==> src/rtl/multicycle_pkg.sv <==
// ---------------------------------------------------------------------------
// multicycle_pkg
// Shared definitions for the multi-cycle control unit and the ALU control:
//   - stateT     : 4-bit state encoding (FETCH=0 ... TRAP=11), also exposed on
//                  the debug state port
//   - OP_*       : RV32I-subset opcode values recognised in DECODE
//   - ALU_*      : alu_op encodings consumed by the ALU control
//   - SRCB_*     : ALU B-operand select encodings
//   - PCSRC_*    : PC source select encodings
//   - ctrlT      : bundle of every datapath select/strobe driven by the unit
//   - retires()  : tells whether a state/handshake pair completes an instruction
// ---------------------------------------------------------------------------
package multicycle_pkg;

   typedef enum logic [3:0] {
      S_FETCH  = 4'd0,
      S_DECODE = 4'd1,
      S_EXEC_R = 4'd2,
      S_EXEC_I = 4'd3,
      S_ADDR   = 4'd4,
      S_MEM_RD = 4'd5,
      S_MEM_WR = 4'd6,
      S_WB_ALU = 4'd7,
      S_WB_MEM = 4'd8,
      S_BRANCH = 4'd9,
      S_JUMP   = 4'd10,
      S_TRAP   = 4'd11
   } stateT;

   localparam logic [6:0] OP_R = 7'b0110011;
   localparam logic [6:0] OP_I = 7'b0010011;
   localparam logic [6:0] OP_L = 7'b0000011;
   localparam logic [6:0] OP_S = 7'b0100011;
   localparam logic [6:0] OP_B = 7'b1100011;
   localparam logic [6:0] OP_J = 7'b1101111;

   localparam logic [2:0] ALU_ADD = 3'b000;
   localparam logic [2:0] ALU_R   = 3'b001;
   localparam logic [2:0] ALU_I   = 3'b010;
   localparam logic [2:0] ALU_S   = 3'b011;
   localparam logic [2:0] ALU_L   = 3'b100;
   localparam logic [2:0] ALU_J   = 3'b101;
   localparam logic [2:0] ALU_B   = 3'b110;

   localparam logic [1:0] SRCB_RS2  = 2'b00;
   localparam logic [1:0] SRCB_FOUR = 2'b01;
   localparam logic [1:0] SRCB_IMM  = 2'b10;

   localparam logic [1:0] PCSRC_ALU    = 2'b00;
   localparam logic [1:0] PCSRC_TARGET = 2'b01;

   typedef struct packed {
      logic       pcWrite;
      logic       irWrite;
      logic       iord;
      logic       memRead;
      logic       memWrite;
      logic       regWrite;
      logic       memToReg;
      logic       aluSrcA;
      logic [1:0] aluSrcB;
      logic [2:0] aluOp;
      logic [1:0] pcSrc;
      logic       ctrlR;
      logic       illegal;
   } ctrlT;

   // An instruction retires when it leaves its last state towards FETCH.
   // A store only leaves MEM_WR once memory acknowledges the write.
   function automatic logic retires(input stateT s, input logic memReady);
      case (s)
         S_WB_ALU, S_WB_MEM, S_BRANCH, S_JUMP: return 1'b1;
         S_MEM_WR:                             return memReady;
         default:                              return 1'b0;
      endcase
   endfunction

endpackage

==> src/rtl/multicycle_outdec.sv <==
// ---------------------------------------------------------------------------
// multicycle_outdec
// Purely combinational state-to-strobe decoder for the multi-cycle control
// unit (Moore outputs, with the FETCH/BRANCH write strobes qualified by the
// memory handshake and the branch compare).
// Ports:
//   state     in  current FSM state
//   opcode    in  IR[6:0], selects load vs store ALU control in ADDR
//   zero      in  ALU compare result, gates pcWrite in BRANCH
//   memReady  in  memory handshake, gates irWrite/pcWrite in FETCH
//   reset     in  synchronous reset, forces every strobe low while high
//   ctrl      out bundle of datapath selects and strobes
// ---------------------------------------------------------------------------
module multicycle_outdec
   import multicycle_pkg::*;
(
   input  stateT      state,
   input  logic [6:0] opcode,
   input  logic       zero,
   input  logic       memReady,
   input  logic       reset,
   output ctrlT       ctrl
);

   // Every field starts at zero so each state only lists the strobes it
   // raises. The reset gate keeps the datapath quiet during the reset cycle
   // even though the state register only clears on the next edge.
   always_comb begin
      ctrl = '0;
      if (!reset) begin
         case (state)
            S_FETCH: begin
               ctrl.memRead = 1'b1;
               ctrl.aluSrcB = SRCB_FOUR;
               ctrl.irWrite = memReady;
               ctrl.pcWrite = memReady;
            end
            S_DECODE: begin
               ctrl.aluSrcB = SRCB_IMM;
            end
            S_EXEC_R: begin
               ctrl.aluSrcA = 1'b1;
               ctrl.aluSrcB = SRCB_RS2;
               ctrl.aluOp   = ALU_R;
               ctrl.ctrlR   = 1'b1;
            end
            S_EXEC_I: begin
               ctrl.aluSrcA = 1'b1;
               ctrl.aluSrcB = SRCB_IMM;
               ctrl.aluOp   = ALU_I;
            end
            S_ADDR: begin
               ctrl.aluSrcA = 1'b1;
               ctrl.aluSrcB = SRCB_IMM;
               ctrl.aluOp   = (opcode == OP_S) ? ALU_S : ALU_L;
            end
            S_MEM_RD: begin
               ctrl.memRead = 1'b1;
               ctrl.iord    = 1'b1;
            end
            S_MEM_WR: begin
               ctrl.memWrite = 1'b1;
               ctrl.iord     = 1'b1;
            end
            S_WB_ALU: begin
               ctrl.regWrite = 1'b1;
            end
            S_WB_MEM: begin
               ctrl.regWrite = 1'b1;
               ctrl.memToReg = 1'b1;
            end
            S_BRANCH: begin
               ctrl.aluSrcA = 1'b1;
               ctrl.aluSrcB = SRCB_RS2;
               ctrl.aluOp   = ALU_B;
               ctrl.pcSrc   = PCSRC_TARGET;
               ctrl.pcWrite = zero;
            end
            S_JUMP: begin
               ctrl.pcSrc   = PCSRC_TARGET;
               ctrl.pcWrite = 1'b1;
               ctrl.aluOp   = ALU_J;
            end
            S_TRAP: begin
               ctrl.illegal = 1'b1;
            end
            default: begin
               ctrl = '0;
            end
         endcase
      end
   end

endmodule

==> src/rtl/multicycle_ctrl.sv <==
// ---------------------------------------------------------------------------
// multicycle_ctrl
// Moore control unit sequencing one RV32I-subset instruction over 3-5 cycles
// (plus memory wait cycles) on a shared datapath. Holds the state register,
// the next-state logic and the retired-instruction counter; strobes come
// from multicycle_outdec.
// Ports:
//   clk_i, rst_i            clock, synchronous active-high reset
//   opcode_i                IR[6:0]
//   zero_i                  ALU branch compare
//   mem_ready_i             memory access completes this cycle
//   pc_write_o .. ctrl_r_o  datapath selects and strobes
//   illegal_o               sticky illegal-opcode trap flag
//   state_o                 debug view of the state encoding
//   retired_o               count of completed instructions (wraps)
// ---------------------------------------------------------------------------
module multicycle_ctrl
   import multicycle_pkg::*;
#(
   parameter int CNT_W = 32
) (
   input  logic             clk_i,
   input  logic             rst_i,
   input  logic [6:0]       opcode_i,
   input  logic             zero_i,
   input  logic             mem_ready_i,
   output logic             pc_write_o,
   output logic             ir_write_o,
   output logic             iord_o,
   output logic             mem_read_o,
   output logic             mem_write_o,
   output logic             reg_write_o,
   output logic             mem_to_reg_o,
   output logic             alu_src_a_o,
   output logic [1:0]       alu_src_b_o,
   output logic [2:0]       alu_op_o,
   output logic [1:0]       pc_src_o,
   output logic             ctrl_r_o,
   output logic             illegal_o,
   output logic [3:0]       state_o,
   output logic [CNT_W-1:0] retired_o
);

   stateT            stateReg;
   logic [CNT_W-1:0] retiredReg;
   ctrlT             ctrl;

   // State register, next-state logic and retire counter in one block.
   // Reset wins over every transition and over a retire in the same cycle,
   // so an instruction aborted by reset never counts. TRAP only leaves
   // through reset; memory states hold until the handshake arrives.
   always_ff @(posedge clk_i) begin
      if (rst_i) begin
         stateReg   <= S_FETCH;
         retiredReg <= '0;
      end else begin
         if (retires(stateReg, mem_ready_i)) begin
            retiredReg <= retiredReg + CNT_W'(1);
         end
         case (stateReg)
            S_FETCH:  stateReg <= mem_ready_i ? S_DECODE : S_FETCH;
            S_DECODE: begin
               case (opcode_i)
                  OP_R:       stateReg <= S_EXEC_R;
                  OP_I:       stateReg <= S_EXEC_I;
                  OP_L, OP_S: stateReg <= S_ADDR;
                  OP_B:       stateReg <= S_BRANCH;
                  OP_J:       stateReg <= S_JUMP;
                  default:    stateReg <= S_TRAP;
               endcase
            end
            S_EXEC_R: stateReg <= S_WB_ALU;
            S_EXEC_I: stateReg <= S_WB_ALU;
            S_ADDR:   stateReg <= (opcode_i == OP_S) ? S_MEM_WR : S_MEM_RD;
            S_MEM_RD: stateReg <= mem_ready_i ? S_WB_MEM : S_MEM_RD;
            S_MEM_WR: stateReg <= mem_ready_i ? S_FETCH : S_MEM_WR;
            S_WB_ALU: stateReg <= S_FETCH;
            S_WB_MEM: stateReg <= S_FETCH;
            S_BRANCH: stateReg <= S_FETCH;
            S_JUMP:   stateReg <= S_FETCH;
            S_TRAP:   stateReg <= S_TRAP;
            default:  stateReg <= S_FETCH;
         endcase
      end
   end

   multicycle_outdec outdec (
      .state    (stateReg),
      .opcode   (opcode_i),
      .zero     (zero_i),
      .memReady (mem_ready_i),
      .reset    (rst_i),
      .ctrl     (ctrl)
   );

   // Flatten the strobe bundle onto the ports. During reset the debug state
   // already reads FETCH, matching where the machine will be next cycle.
   always_comb begin
      pc_write_o   = ctrl.pcWrite;
      ir_write_o   = ctrl.irWrite;
      iord_o       = ctrl.iord;
      mem_read_o   = ctrl.memRead;
      mem_write_o  = ctrl.memWrite;
      reg_write_o  = ctrl.regWrite;
      mem_to_reg_o = ctrl.memToReg;
      alu_src_a_o  = ctrl.aluSrcA;
      alu_src_b_o  = ctrl.aluSrcB;
      alu_op_o     = ctrl.aluOp;
      pc_src_o     = ctrl.pcSrc;
      ctrl_r_o     = ctrl.ctrlR;
      illegal_o    = ctrl.illegal;
      state_o      = rst_i ? S_FETCH : stateReg;
      retired_o    = retiredReg;
   end

endmodule

==> config.mk <==
export PLATFORM = asap7
export DESIGN_NAME = multicycle_ctrl
export DESIGN_NICKNAME = d
export VERILOG_FILES = /design/src/rtl/multicycle_pkg.sv /design/src/rtl/multicycle_outdec.sv /design/src/rtl/multicycle_ctrl.sv
export SDC_FILE = /design/constraint.sdc
export NUM_CORES = 1
export LEC_CHECK = 0
export BUFFER_PORTS_ARGS = -buffer_cell BUFx4_ASAP7_75t_R
export CAP_MARGIN = 40
export CORE_MARGIN = 2.5
export CORE_UTILIZATION = 55
export CORNER = BC
export CTS_BUF_LIST = BUFx4_ASAP7_75t_R BUFx8_ASAP7_75t_R
export DETAILED_ROUTE_END_ITERATION = 12
export PLACE_DENSITY_LB_ADDON = 0.08
export SLEW_MARGIN = 20
export SYNTH_ARGS = -nofsm -noshare
export SYNTH_HDL_FRONTEND = slang
export SYNTH_SLANG_ARGS = --single-unit
==> constraint.sdc <==
# times in ps, capacitances in fF
create_clock -name clk_i -period 290 [get_ports clk_i]
set_input_delay 58 -clock clk_i [delete_from_list [all_inputs] [get_ports clk_i]]
set_output_delay 58 -clock clk_i [all_outputs]
set_load 1 [all_outputs]
==> results of run 1 <==
## per-stage QoR
step / total power, mW / setup slack (ps) / area, sq um
after CTS: 0.6217 / 4.736 / 42.06
after global routing: 0.6408 / 6.480 / 42.08
after detailed placement: 0.5124 / 35.30 / 41.33
after floorplan: 0.4587 / 70.59 / 34.74
final: 0.6213 / 11.99 / 42.08
after global placement: 0.5115 / 35.78 / 41.33
## per-layer routing
metal	up-vias	global-route usage [%]	part of all wire (%)
M3	197	9.736	45
M7	-	0	0
M6	0	0	0
M4	38	3.837	16
M1	1115	-	-
M2	1463	11.70	36
M5	0	1.505	3.6
## worst reg2reg max path: cells and delay by family (launching register included)
kind	cells	stage delay [ps]
compound gates	1	16
flops	1	56
simple gates	5	157
## power groups by stage
stage,combinational [mW],clock (mW),sequential [mW]
after global routing,0.299,0.122,0.221
after CTS,0.286,0.116,0.220
after floorplan,0.244,0,0.215
final,0.286,0.115,0.220
after global placement,0.285,0,0.227
after detailed placement,0.285,0,0.227
## timing repair
| item | 4_1_cts | 5_1_grt |
|---|---|---|
| gates resized for setup | 0 | 1 |
| endpoints found under the setup margin | 0 | 1 |
| endpoints found under the hold margin | 0 | 0 |
## final timing paths
check,startpoint,endpoint,slack (ps),depth (start not counted)
worst max-delay path,stateReg[0],alu_src_a_o,12,6
worst min-delay path,rst_i,retired_o[20],33,2
worst min register to register,retired_o[31],retired_o[31],49,2
worst max register to register,retired_o[0],retired_o[31],54,6
## layout make-up
type                    count  area, sq um
well taps                  56        1.633
fillers                   321        17.53
inverters                  45        1.983
flip-flops and latches     36        10.51
tie cells                   1      0.04374
clock buffers               5       0.5103
clock inverters             3       0.2187
repair buffers             68        6.853
multi-input cells         199        20.32
## flip-flops by register name, summed over array words and instances, names as in the netlist
register and flops:
retired_o 32, stateReg 4
## placed cells by master, fill, tap and decap left out, types with 2 or more instances in the layout
cell type / Yosys / routed
OA211x2: 4 / 4
XNOR2x2: 10 / 10
AND3x2: 3 / 3
OR4x1: 13 / 13
DFFHQNx1: 36 / 35
AND3x1: 22 / 22
AO21x1: 9 / 9
OR3x1: 26 / 26
OA21x2: 14 / 14
OR3x2: 2 / 2
INVx2: 1 / 2
OR5x1: 6 / 6
XNOR2x1: 5 / 5
AND5x1: 2 / 2
BUFx3: 2 / 6
NAND2x1: 15 / 15
AND4x1: 7 / 7
OR4x2: 2 / 2
OAI21x1: 12 / 12
NOR2x1: 12 / 12
AND2x2: 20 / 20
OR2x2: 7 / 7
INVx1: 44 / 44
BUFx4: 0 / 67
## cell families (layout without fill, tap and decap cells)
family | after synthesis | after routing | share of synthesized area [%]
flops | 36 | 36 | 30.21
xor+xnor | 16 | 16 | 7.595
other cells | 1 | 1 | 0.1259
simple gates | 139 | 139 | 37.22
compound gates | 44 | 44 | 13.68
buf+inv | 67 | 121 | 11.16
==> summary.md, run 1 <==
| Metric | Value |
|---|---|
| Crit-path cells | BUFx3 > INVx1 > OA211x2 > OR3x1 > INVx1 > BUFx4 |
| Logic pwr share | 46.0% |
| Worst-Skew Late Latency | approximately 42 ps |
| Layout cell share with drive strength beyond 1 | 40.34% |
| Int Power | 400.6 uW |
| CTS Buffer Depth | 2 |
| WL M4 | 118 um |
| Netlist Area Pre-Place | 34.74 sq um |
| Gate Count Post-Synth | 303 |
| N_diodes | 0 |
| P per Cell Area | 14,760 mW/mm^2 |
| DRT Wirelength | 751 um |
| WL/cell | approximately 1.8 um |
| RSZ-0062 raised after global routing | no |
| DR pass1 iterations | 4 |
| Mean Syn Cell Area | 0.1147 sq um |
| Syn-to-layout area delta | 21.11% |
| Placed insts | 405 |
| Wl on M2 | ~270 um |
| Worst hold path class | in -> reg |
| Most used cell, CP | INVx1 |
| Largest area contributor in the netlist | DFFHQNx1 |
| Die area | 167.7 sq um |
| Crit path arrival time | 220 ps |
| Total of max-cap violations | 0 |
| Fin Setup TNS | 0 ps |
| # DRC | 0 |
| Hold Vio Cnt, Final | 0 |
| Total GRT Usage | 5.449% |
| Net Sw Frac | 35.51% |
| IO Port Bufs | 62 |
| CTS buffer count | 5 |
| First-pass GRT wire length | 1197 um |
| CTS tree | done |
| Post-DP HPWL | 603.4 um |
| Clock power share | 18.5% |
| Part of the power in registers | 35.4% |
| Cell Count, Final, Fillers Out | 413 |
| Lkg Pwr | ~29 nW |
| Crit-path max cell delay | 45 ps |
| Initial drt markers | 116 |
| WS Path Type | reg -> out |
| Bufs and invs on worst path | 4 |
| M3 wire length | 338 um |
| Crit share post-route | 95.87% |
| Ranking of synthesized cells by area | DFFHQNx1, OR3x1, AND3x1 |
| Synth warn | 1 |
| Worst Setup End Kind | output port |
| Data required time of the worst path | 232 ps |
| Final Wtd Congestion | 0.5399 |
| Final setup viols | 0 |
| Critical Path Slowest Stage Cell | DFFHQNx1 |
| Root buffer cell | BUFx4 |
| Async set-reset flop share out of synthesis | 0% |
| Vias | 2,813 |
| Post-layout util | a little over two thirds |
| Final antenna-violating net count | 0 |
| Fmax | approximately 3600 MHz |
| Leading cell types by count after synthesis | INVx1, DFFHQNx1, OR3x1 |
| Pin count of the biggest net entering global routing | 33 |
| Startpoint class of the critical path | flip-flop |
| Final Critical Period | between 200 and 300 ps |
| Post-synthesis cell type count | 35 |
| Crit Path Max Fanout | 17 |
| Clk sinks | 36 |
| Sequential fraction of the synthesis area | 30.21% |
| CTS Hold Bufs | 0 |
| Detail-routed via count per cell | a little under 7 |
| H-tree depth | 2 |
| Outcome | finished clean |
| Starting density of the core | 58.29% |
| Worst slew pin tran | 59.12 ps |
| Vias in the first global route | 2,523 |
| Post-synth net total | 314 |
| Gr ovfl total | 0 |
| Clock slew at reported path FFs | between 15 and 20 ps |
| Area share of the largest cell type after synthesis | 30.21% |
| Count leader, synth | INVx1 |
| Die height | 12.95 um |
| Total Nets Final | 367 |
| Cell family with most CP delay | buffers and inverters |
| Chip Width | 12.95 um |
| Post-CTS Repair Setup Buffers | 0 |
| Max VDD drop | between 4 and 5 mV |
| Core ar. | between 50 and 60 sq um |
| Boundary pin count | between 60 and 70 |
| Row count | 28 |
| Top_reg_cell synth | DFFHQNx1 |
| Sw power | 220.6 uW |
| Slew headroom | a little over 80% |
| Worst Hold Slack | 32.99 ps |
| Final Max Tran Viols | 0 |
| Yosys reg bits | 36 |
| Clock skew | about 2.8 ps |
Note: power is estimated with default switching activity, not from simulation.
==> run 2: changes to the inputs <==
--- a/config.mk
+++ b/config.mk
@@ -5,10 +5,13 @@
 export SDC_FILE = /design/constraint.sdc
 export NUM_CORES = 1
 export LEC_CHECK = 0
+export ABC_AREA = 1
 export BUFFER_PORTS_ARGS = -buffer_cell BUFx4_ASAP7_75t_R
 export CAP_MARGIN = 40
+export CELL_PAD_IN_SITES_DETAIL_PLACEMENT = 1
+export CELL_PAD_IN_SITES_GLOBAL_PLACEMENT = 2
 export CORE_MARGIN = 2.5
-export CORE_UTILIZATION = 55
+export CORE_UTILIZATION = 35
 export CORNER = BC
 export CTS_BUF_LIST = BUFx4_ASAP7_75t_R BUFx8_ASAP7_75t_R
 export DETAILED_ROUTE_END_ITERATION = 12
==> run 2 against run 1 <==
Compared with the run above: sequential power rose by 4%; clock power rose by 23%; critical endpoint is now alu_op_o[0]; register-to-register slack worse by 6 ps; first-iteration DRC count decreased by 33%; synthesized cell count grew 11%; largest power group unchanged; wire length grew 24%.
==> summary.md, run 2 <==
| Metric | Value |
|---|---|
| Outcome | finished clean |
| Root buffer cell | BUFx4 |
| Gate Count Post-Synth | approximately 340 |
| Synth warn | 1 |
| Crit-path cells | NOR2x1 > AND2x2 > AND3x1 > AO21x1 > AND2x2 > BUFx4 |
| Worst slew pin tran | 76.50 ps |
| Slew headroom | 76.09% |
| Detail-routed via count per cell | 6.139 |
| Sequential fraction of the synthesis area | 27.78% |
| Clk sinks | 36 |
| Critical Path Slowest Stage Cell | DFFHQNx1 |
| Vias in the first global route | 2,963 |
| # DRC | 0 |
| CTS buffer count | 5 |
| Async set-reset flop share out of synthesis | 0% |
| Placement-stage cell area | between 40 and 50 sq um |
| DR pass1 iterations | 2 |
| WS Path Type | reg -> out |
| Pin count of the biggest net entering global routing | 22 |
| Final Max Tran Viols | 0 |
| Total GRT Usage | 4.714% |
| Top_reg_cell synth | DFFHQNx1 |
| Startpoint class of the critical path | flip-flop |
| Reg2Reg Setup Slack | approximately 48 ps |
| Syn-to-layout area delta | 23.46% |
| P per Cell Area | ~13,000 mW/mm^2 |
| Area share of the largest cell type after synthesis | 27.78% |
| Net Sw Frac | a little over a third |
| WL/cell | 1.962 um |
| WL M4 | 108 um |
| Final Critical Period | 280.8 ps |
| Chip Width | 15.39 um |
| Crit path arrival time | 223 ps |
| Wl on M2 | between 300 and 400 um |
| Most used cell, CP | AND2x2 |
| Global Route M2 Usage | between 9 and 10% |
| Fmax | 3561 MHz |
| GR Layer Usage M3 | just under 9% |
| CTS tree | done |
| Die height | 15.39 um |
| Clock power share | between 20% and 30% |
| Placed insts | 467 |
| Starting density of the core | 36.68% |
| Cell Count, Final, Fillers Out | 475 |
| Worst Setup End Kind | output port |
| Crit-path max cell delay | roughly 60 ps |
| Data required time of the worst path | 232 ps |
| DRT Wirelength | ~930 um |
| Final setup viols | 0 |
| Final antenna-violating net count | 0 |
| Initial drt markers | 78 |
| Count leader, synth | INVx1 |
| Vias | 2,916 |
| Part of the power in registers | 36.4% |
| Leading cell types by count after synthesis | INVx1, NOR2x1, DFFHQNx1 |
| Boundary pin count | 64 |
| Ranking of synthesized cells by area | DFFHQNx1, NOR2x1, NAND2x1 |
| Grt M4 use | 3.268% |
| Gr ovfl total | 0 |
| Hold Vio Cnt, Final | 0 |
| H-tree depth | 2 |
| Clock skew | 3.061 ps |
| N_diodes | 0 |
| First-pass GRT wire length | 1475 um |
| Max VDD drop | between 3 and 4 mV |
| Most common cell after layout, fill and taps aside | BUFx4 |
| Final Wtd Congestion | 0.5174 |
| Post-synth net total | 346 |
| Row count | 37 |
| Total of max-cap violations | 0 |
| IO Port Bufs | 62 |
| Int Power | 400.3 uW |
| Crit share post-route | 96.82% |
| Layout cell share with drive strength beyond 1 | 32.67% |
| Most frequent cells in the layout | BUFx4, INVx1, NOR2x1, DFFHQNx1, NAND2x1 |
| Worst hold path class | in -> reg |
| Post-synthesis cell type count | 31 |
| Die area | around 240 sq um |
| Yosys reg bits | 36 |
| GRT Max-Usage Layer | M2 |
| RSZ-0062 raised after global routing | no |
| Logic pwr share | about two fifths |
| Cell area after layout | 46.66 sq um |
| Post-DP HPWL | approximately 770 um |
| Mean Syn Cell Area | 0.1128 sq um |
| Largest area contributor in the netlist | DFFHQNx1 |
| Netlist Area Pre-Place | 37.79 sq um |
| Worst-Skew Late Latency | about 42 ps |
| CTS Buffer Depth | 2 |
| M3 wire length | around 420 um |
| Total Nets Final | 411 |
| Crit Path Max Fanout | 6 |
| Clock slew at reported path FFs | ~16 ps |
| Fin Setup TNS | 0 ps |
| Lkg Pwr | 29.76 nW |
| Sw power | 226.9 uW |
| Core ar. | 103.0 sq um |
| Max reg flops | 32 |
[run 2: changes by cell type in the layout (fill, tap and decap cells not counted), moves of 8 or more]
cell	previous run	this run
AND3x1	22	32
AOI21x1	1	19
AO21x1	9	19
XNOR2x2	10	0
OR3x1	26	0
NAND2x1	15	33
NOR2x1	12	40
INVx1	44	52
[run 2: path summary, 6_finish.rpt]
kind / start / to / cells past startpoint
setup / recovery: stateReg[2] / alu_op_o[0] / 6
hold / removal: mem_ready_i / stateReg[3] / 3
setup reg to reg: stateReg[1] / retired_o[4] / 8
hold reg to reg: retired_o[22] / retired_o[22] / 1
[run 2: stage by stage]
step	setup slack (ps)	utilization, %	hold slack (ps)	total power [mW]
global route	1.634	45.28	38.17	0.6503
CTS	2.612	45.27	36.52	0.6332
global placement	21.99	44.36	43.16	0.4957
detailed placement	20.99	44.36	43.70	0.4947
finish	9.209	45.28	39.61	0.6273
floorplan	58.49	-	41.50	0.4289
[run 2: power groups by stage]
stage                     sequential (mW)  clock [mW]  combinational [mW]
after global routing                0.229       0.150               0.271
after detailed placement            0.235           0               0.259
after global placement              0.235           0               0.260
final                               0.228       0.142               0.257
after floorplan                     0.225           0               0.204
after CTS                           0.228       0.145               0.260
[run 2: critical path: cells and delay by family, from the launching register on]
family,cells,cell delay (ps)
AOI/OAI and AO/OA,1,17
DFF,1,60
and+or+nand+nor,4,85
buffers and inverters,1,18
[run 2: layout make-up]
cell class | instances | area [sq um]
fillers | 728 | 56.38
multi-input cells | 231 | 23.50
flip-flops and latches | 36 | 10.51
repair buffers | 68 | 6.853
inverters | 57 | 2.654
well taps | 74 | 2.158
clock buffers | 7 | 0.8602
clock inverters | 1 | 0.07290
tie cells | 1 | 0.04374
[run 2: routing by layer]
layer | vias up | share of wire, %
M1 | 1211 | -
M2 | 1566 | 40
M3 | 108 | 45
M4 | 31 | 12
M5 | 0 | 3.0
M6 | 0 | 0
M7 | - | 0
[run 2: kinds of logic after synthesis]
kind of cell           count (synthesis)  synth area share (%)
buffers and inverters                 67                 9.915
AND/OR/NAND/NOR                      159                 41.09
AO/OA/AOI/OAI                         69                 19.83
XOR/XNOR                               3                 1.273
flip-flops                            36                 27.78
other                                  1                0.1157
[run 2: repair_timing]
item	CTS	global route
resized for setup	0	1
hold buffers	0	0
endpoints found under the setup margin	0	1
setup buffers	0	0
endpoints found under the hold margin	0	0
==> run 3: changes to the inputs <==
--- a/config.mk
+++ b/config.mk
@@ -11,7 +11,7 @@
 export CELL_PAD_IN_SITES_DETAIL_PLACEMENT = 1
 export CELL_PAD_IN_SITES_GLOBAL_PLACEMENT = 2
 export CORE_MARGIN = 2.5
-export CORE_UTILIZATION = 35
+export CORE_UTILIZATION = 37
 export CORNER = BC
 export CTS_BUF_LIST = BUFx4_ASAP7_75t_R BUFx8_ASAP7_75t_R
 export DETAILED_ROUTE_END_ITERATION = 12
==> constraint.sdc (replaced) <==
# times in ps, capacitances in fF
create_clock -name clk_i -period 350 [get_ports clk_i]
set_input_delay 70 -clock clk_i [delete_from_list [all_inputs] [get_ports clk_i]]
set_output_delay 70 -clock clk_i [all_outputs]
set_load 1 [all_outputs]
==> run 3 against run 2 <==
Compared with the run above: cell count decreased by 1.3%; hold slack better by 4.0 ps; highest routed layer unchanged; via count increased by 0.62%; clock skew rose by 0.064 ps.
==> summary.md, run 3 (same netlist as run 2, synthesis figures left out) <==
| Metric | Value |
|---|---|
| Outcome | finished clean |
| WL M4 | between 90 and 100 um |
| Crit path arrival time | 237 ps |
| Boundary pin count | 64 |
| Worst Setup End Kind | output port |
| Total Nets Final | 407 |
| H-tree depth | 2 |
| Root buffer cell | BUFx4 |
| CTS Hold Bufs | 0 |
| First-pass GRT wire length | 1489 um |
| Final Max Tran Viols | 0 |
| CTS buffer count | 5 |
| RSZ-0062 raised after global routing | no |
| Total GRT Usage | 5.036% |
| PostCTS Resize Cnt | 0 |
| Worst slew pin tran | 109.8 ps |
| M3 wire length | 433 um |
| Final Wtd Congestion | 0.5297 |
| Post-CTS Repair Setup Buffers | 0 |
| Most frequent cells in the layout | BUFx4, INVx1, NOR2x1, DFFHQNx1, NAND2x1 |
| Lkg Pwr | 29.13 nW |
| IO Port Bufs | 62 |
| Crit Path Max Fanout | 9 |
| Slew headroom | 65.69% |
| P per Cell Area | 10,750 mW/mm^2 |
| Fin Setup TNS | 0 ps |
| Data required time of the worst path | 280 ps |
| Vias in the first global route | 2,909 |
| Startpoint class of the critical path | flip-flop |
| Initial drt markers | 85 |
| Detail-routed via count per cell | 6.256 |
| Max VDD drop | 3.248 mV |
| Worst Hold Slack | 43.61 ps |
| Total of max-cap violations | 0 |
| WS Path Type | reg -> out |
| Hold Vio Cnt, Final | 0 |
| Final antenna-violating net count | 0 |
| Most common cell after layout, fill and taps aside | BUFx4 |
| Syn-to-layout area delta | 21.80% |
| DRT Wirelength | 932 um |
| Row count | 36 |
| Max reg flops | 32 |
| Fmax | 3253 MHz |
| CTS Buffer Depth | 2 |
| Clk sinks | 36 |
| Die height | between 15 and 20 um |
| Vias | 2,934 |
| Clock slew at reported path FFs | 20 ps |
| Clock skew | 3.125 ps |
| Die area | about 230 sq um |
| N_diodes | 0 |
| # DRC | 0 |
| Placed insts | 461 |
| Crit share post-route | 87.83% |
| Placement Setup Slack | 55.25 ps |
| Post-route setup slack | 42.58 ps |
| Fill count | 700 |
| Worst hold path class | reg -> reg |
| Core ar. | 97.63 sq um |
| Gr ovfl total | 0 |
| Starting density of the core | 38.71% |
| Post-DP HPWL | about 770 um |
| Cell Count, Final, Fillers Out | about 470 |
| CTS tree | done |
| WL/cell | 1.987 um |
| Final setup viols | 0 |
| Placement-stage cell area | between 40 and 50 sq um |
| Final Critical Period | 307.4 ps |
| Cell area after layout | 46.03 sq um |
| DR pass1 iterations | 4 |
| Layout cell share with drive strength beyond 1 | 31.74% |
| Chip Width | 15.11 um |
| Wl on M2 | ~360 um |
| Worst-Skew Late Latency | 43 ps |
| Pin count of the biggest net entering global routing | 23 |
## run 3: per-stage QoR
step                      power, mW  util, %
final                        0.4948    47.15
after global routing         0.5133    47.15
after CTS                    0.4992    47.15
after detailed placement     0.4036    46.40
after global placement       0.4037    46.40
after floorplan              0.3553        -
## run 3: critical path, stage by stage, from the launching register on
cell and delay, ps:
DFFHQNx1 68, NOR2x1 29, AND2x2 26, AND3x1 19, AO21x1 18, AND2x2 15
BUFx4 18
## run 3: cell type report
| cell class | count | area [sq um] | share of cell area [%] |
|---|---|---|---|
| Clock buffer | 5 | 0.5103 | 1.109 |
| Tie cell | 1 | 0.04374 | 0.09503 |
| Inverter | 57 | 2.654 | 5.765 |
| Sequential cell | 36 | 10.50 | 22.81 |
| Timing Repair Buffer | 64 | 6.503 | 14.13 |
| Tap cell | 72 | 2.100 | 4.561 |
| Clock inverter | 3 | 0.2187 | 0.4751 |
| Multi-Input combinational cell | 231 | 23.50 | 51.06 |
## run 3: final timing paths
path	from	to	slack [ps]	cells after the start
max	stateReg[2]	alu_op_o[0]	43	6
min reg2reg	retired_o[22]	retired_o[22]	44	1
min	retired_o[22]	retired_o[22]	44	1
max reg2reg	stateReg[2]	retired_o[4]	82	9
## run 3: per-layer routing
layer / part of all wire (%) / up-vias / GRT usage, %
M1: - / 1202 / -
M2: 39 / 1576 / 9.742
M3: 46 / 113 / 9.778
M4: 10 / 43 / 3.317
M5: 4.6 / 0 / 1.767
M6: 0 / 0 / 0
M7: 0 / - / 0
## run 3: power breakdown
group          total [mW]  internal (mW)  switching (mW)
registers           0.191          0.170          0.0205
clock network      0.0997         0.0385          0.0612
logic               0.204         0.0938           0.110
total               0.495          0.303           0.192
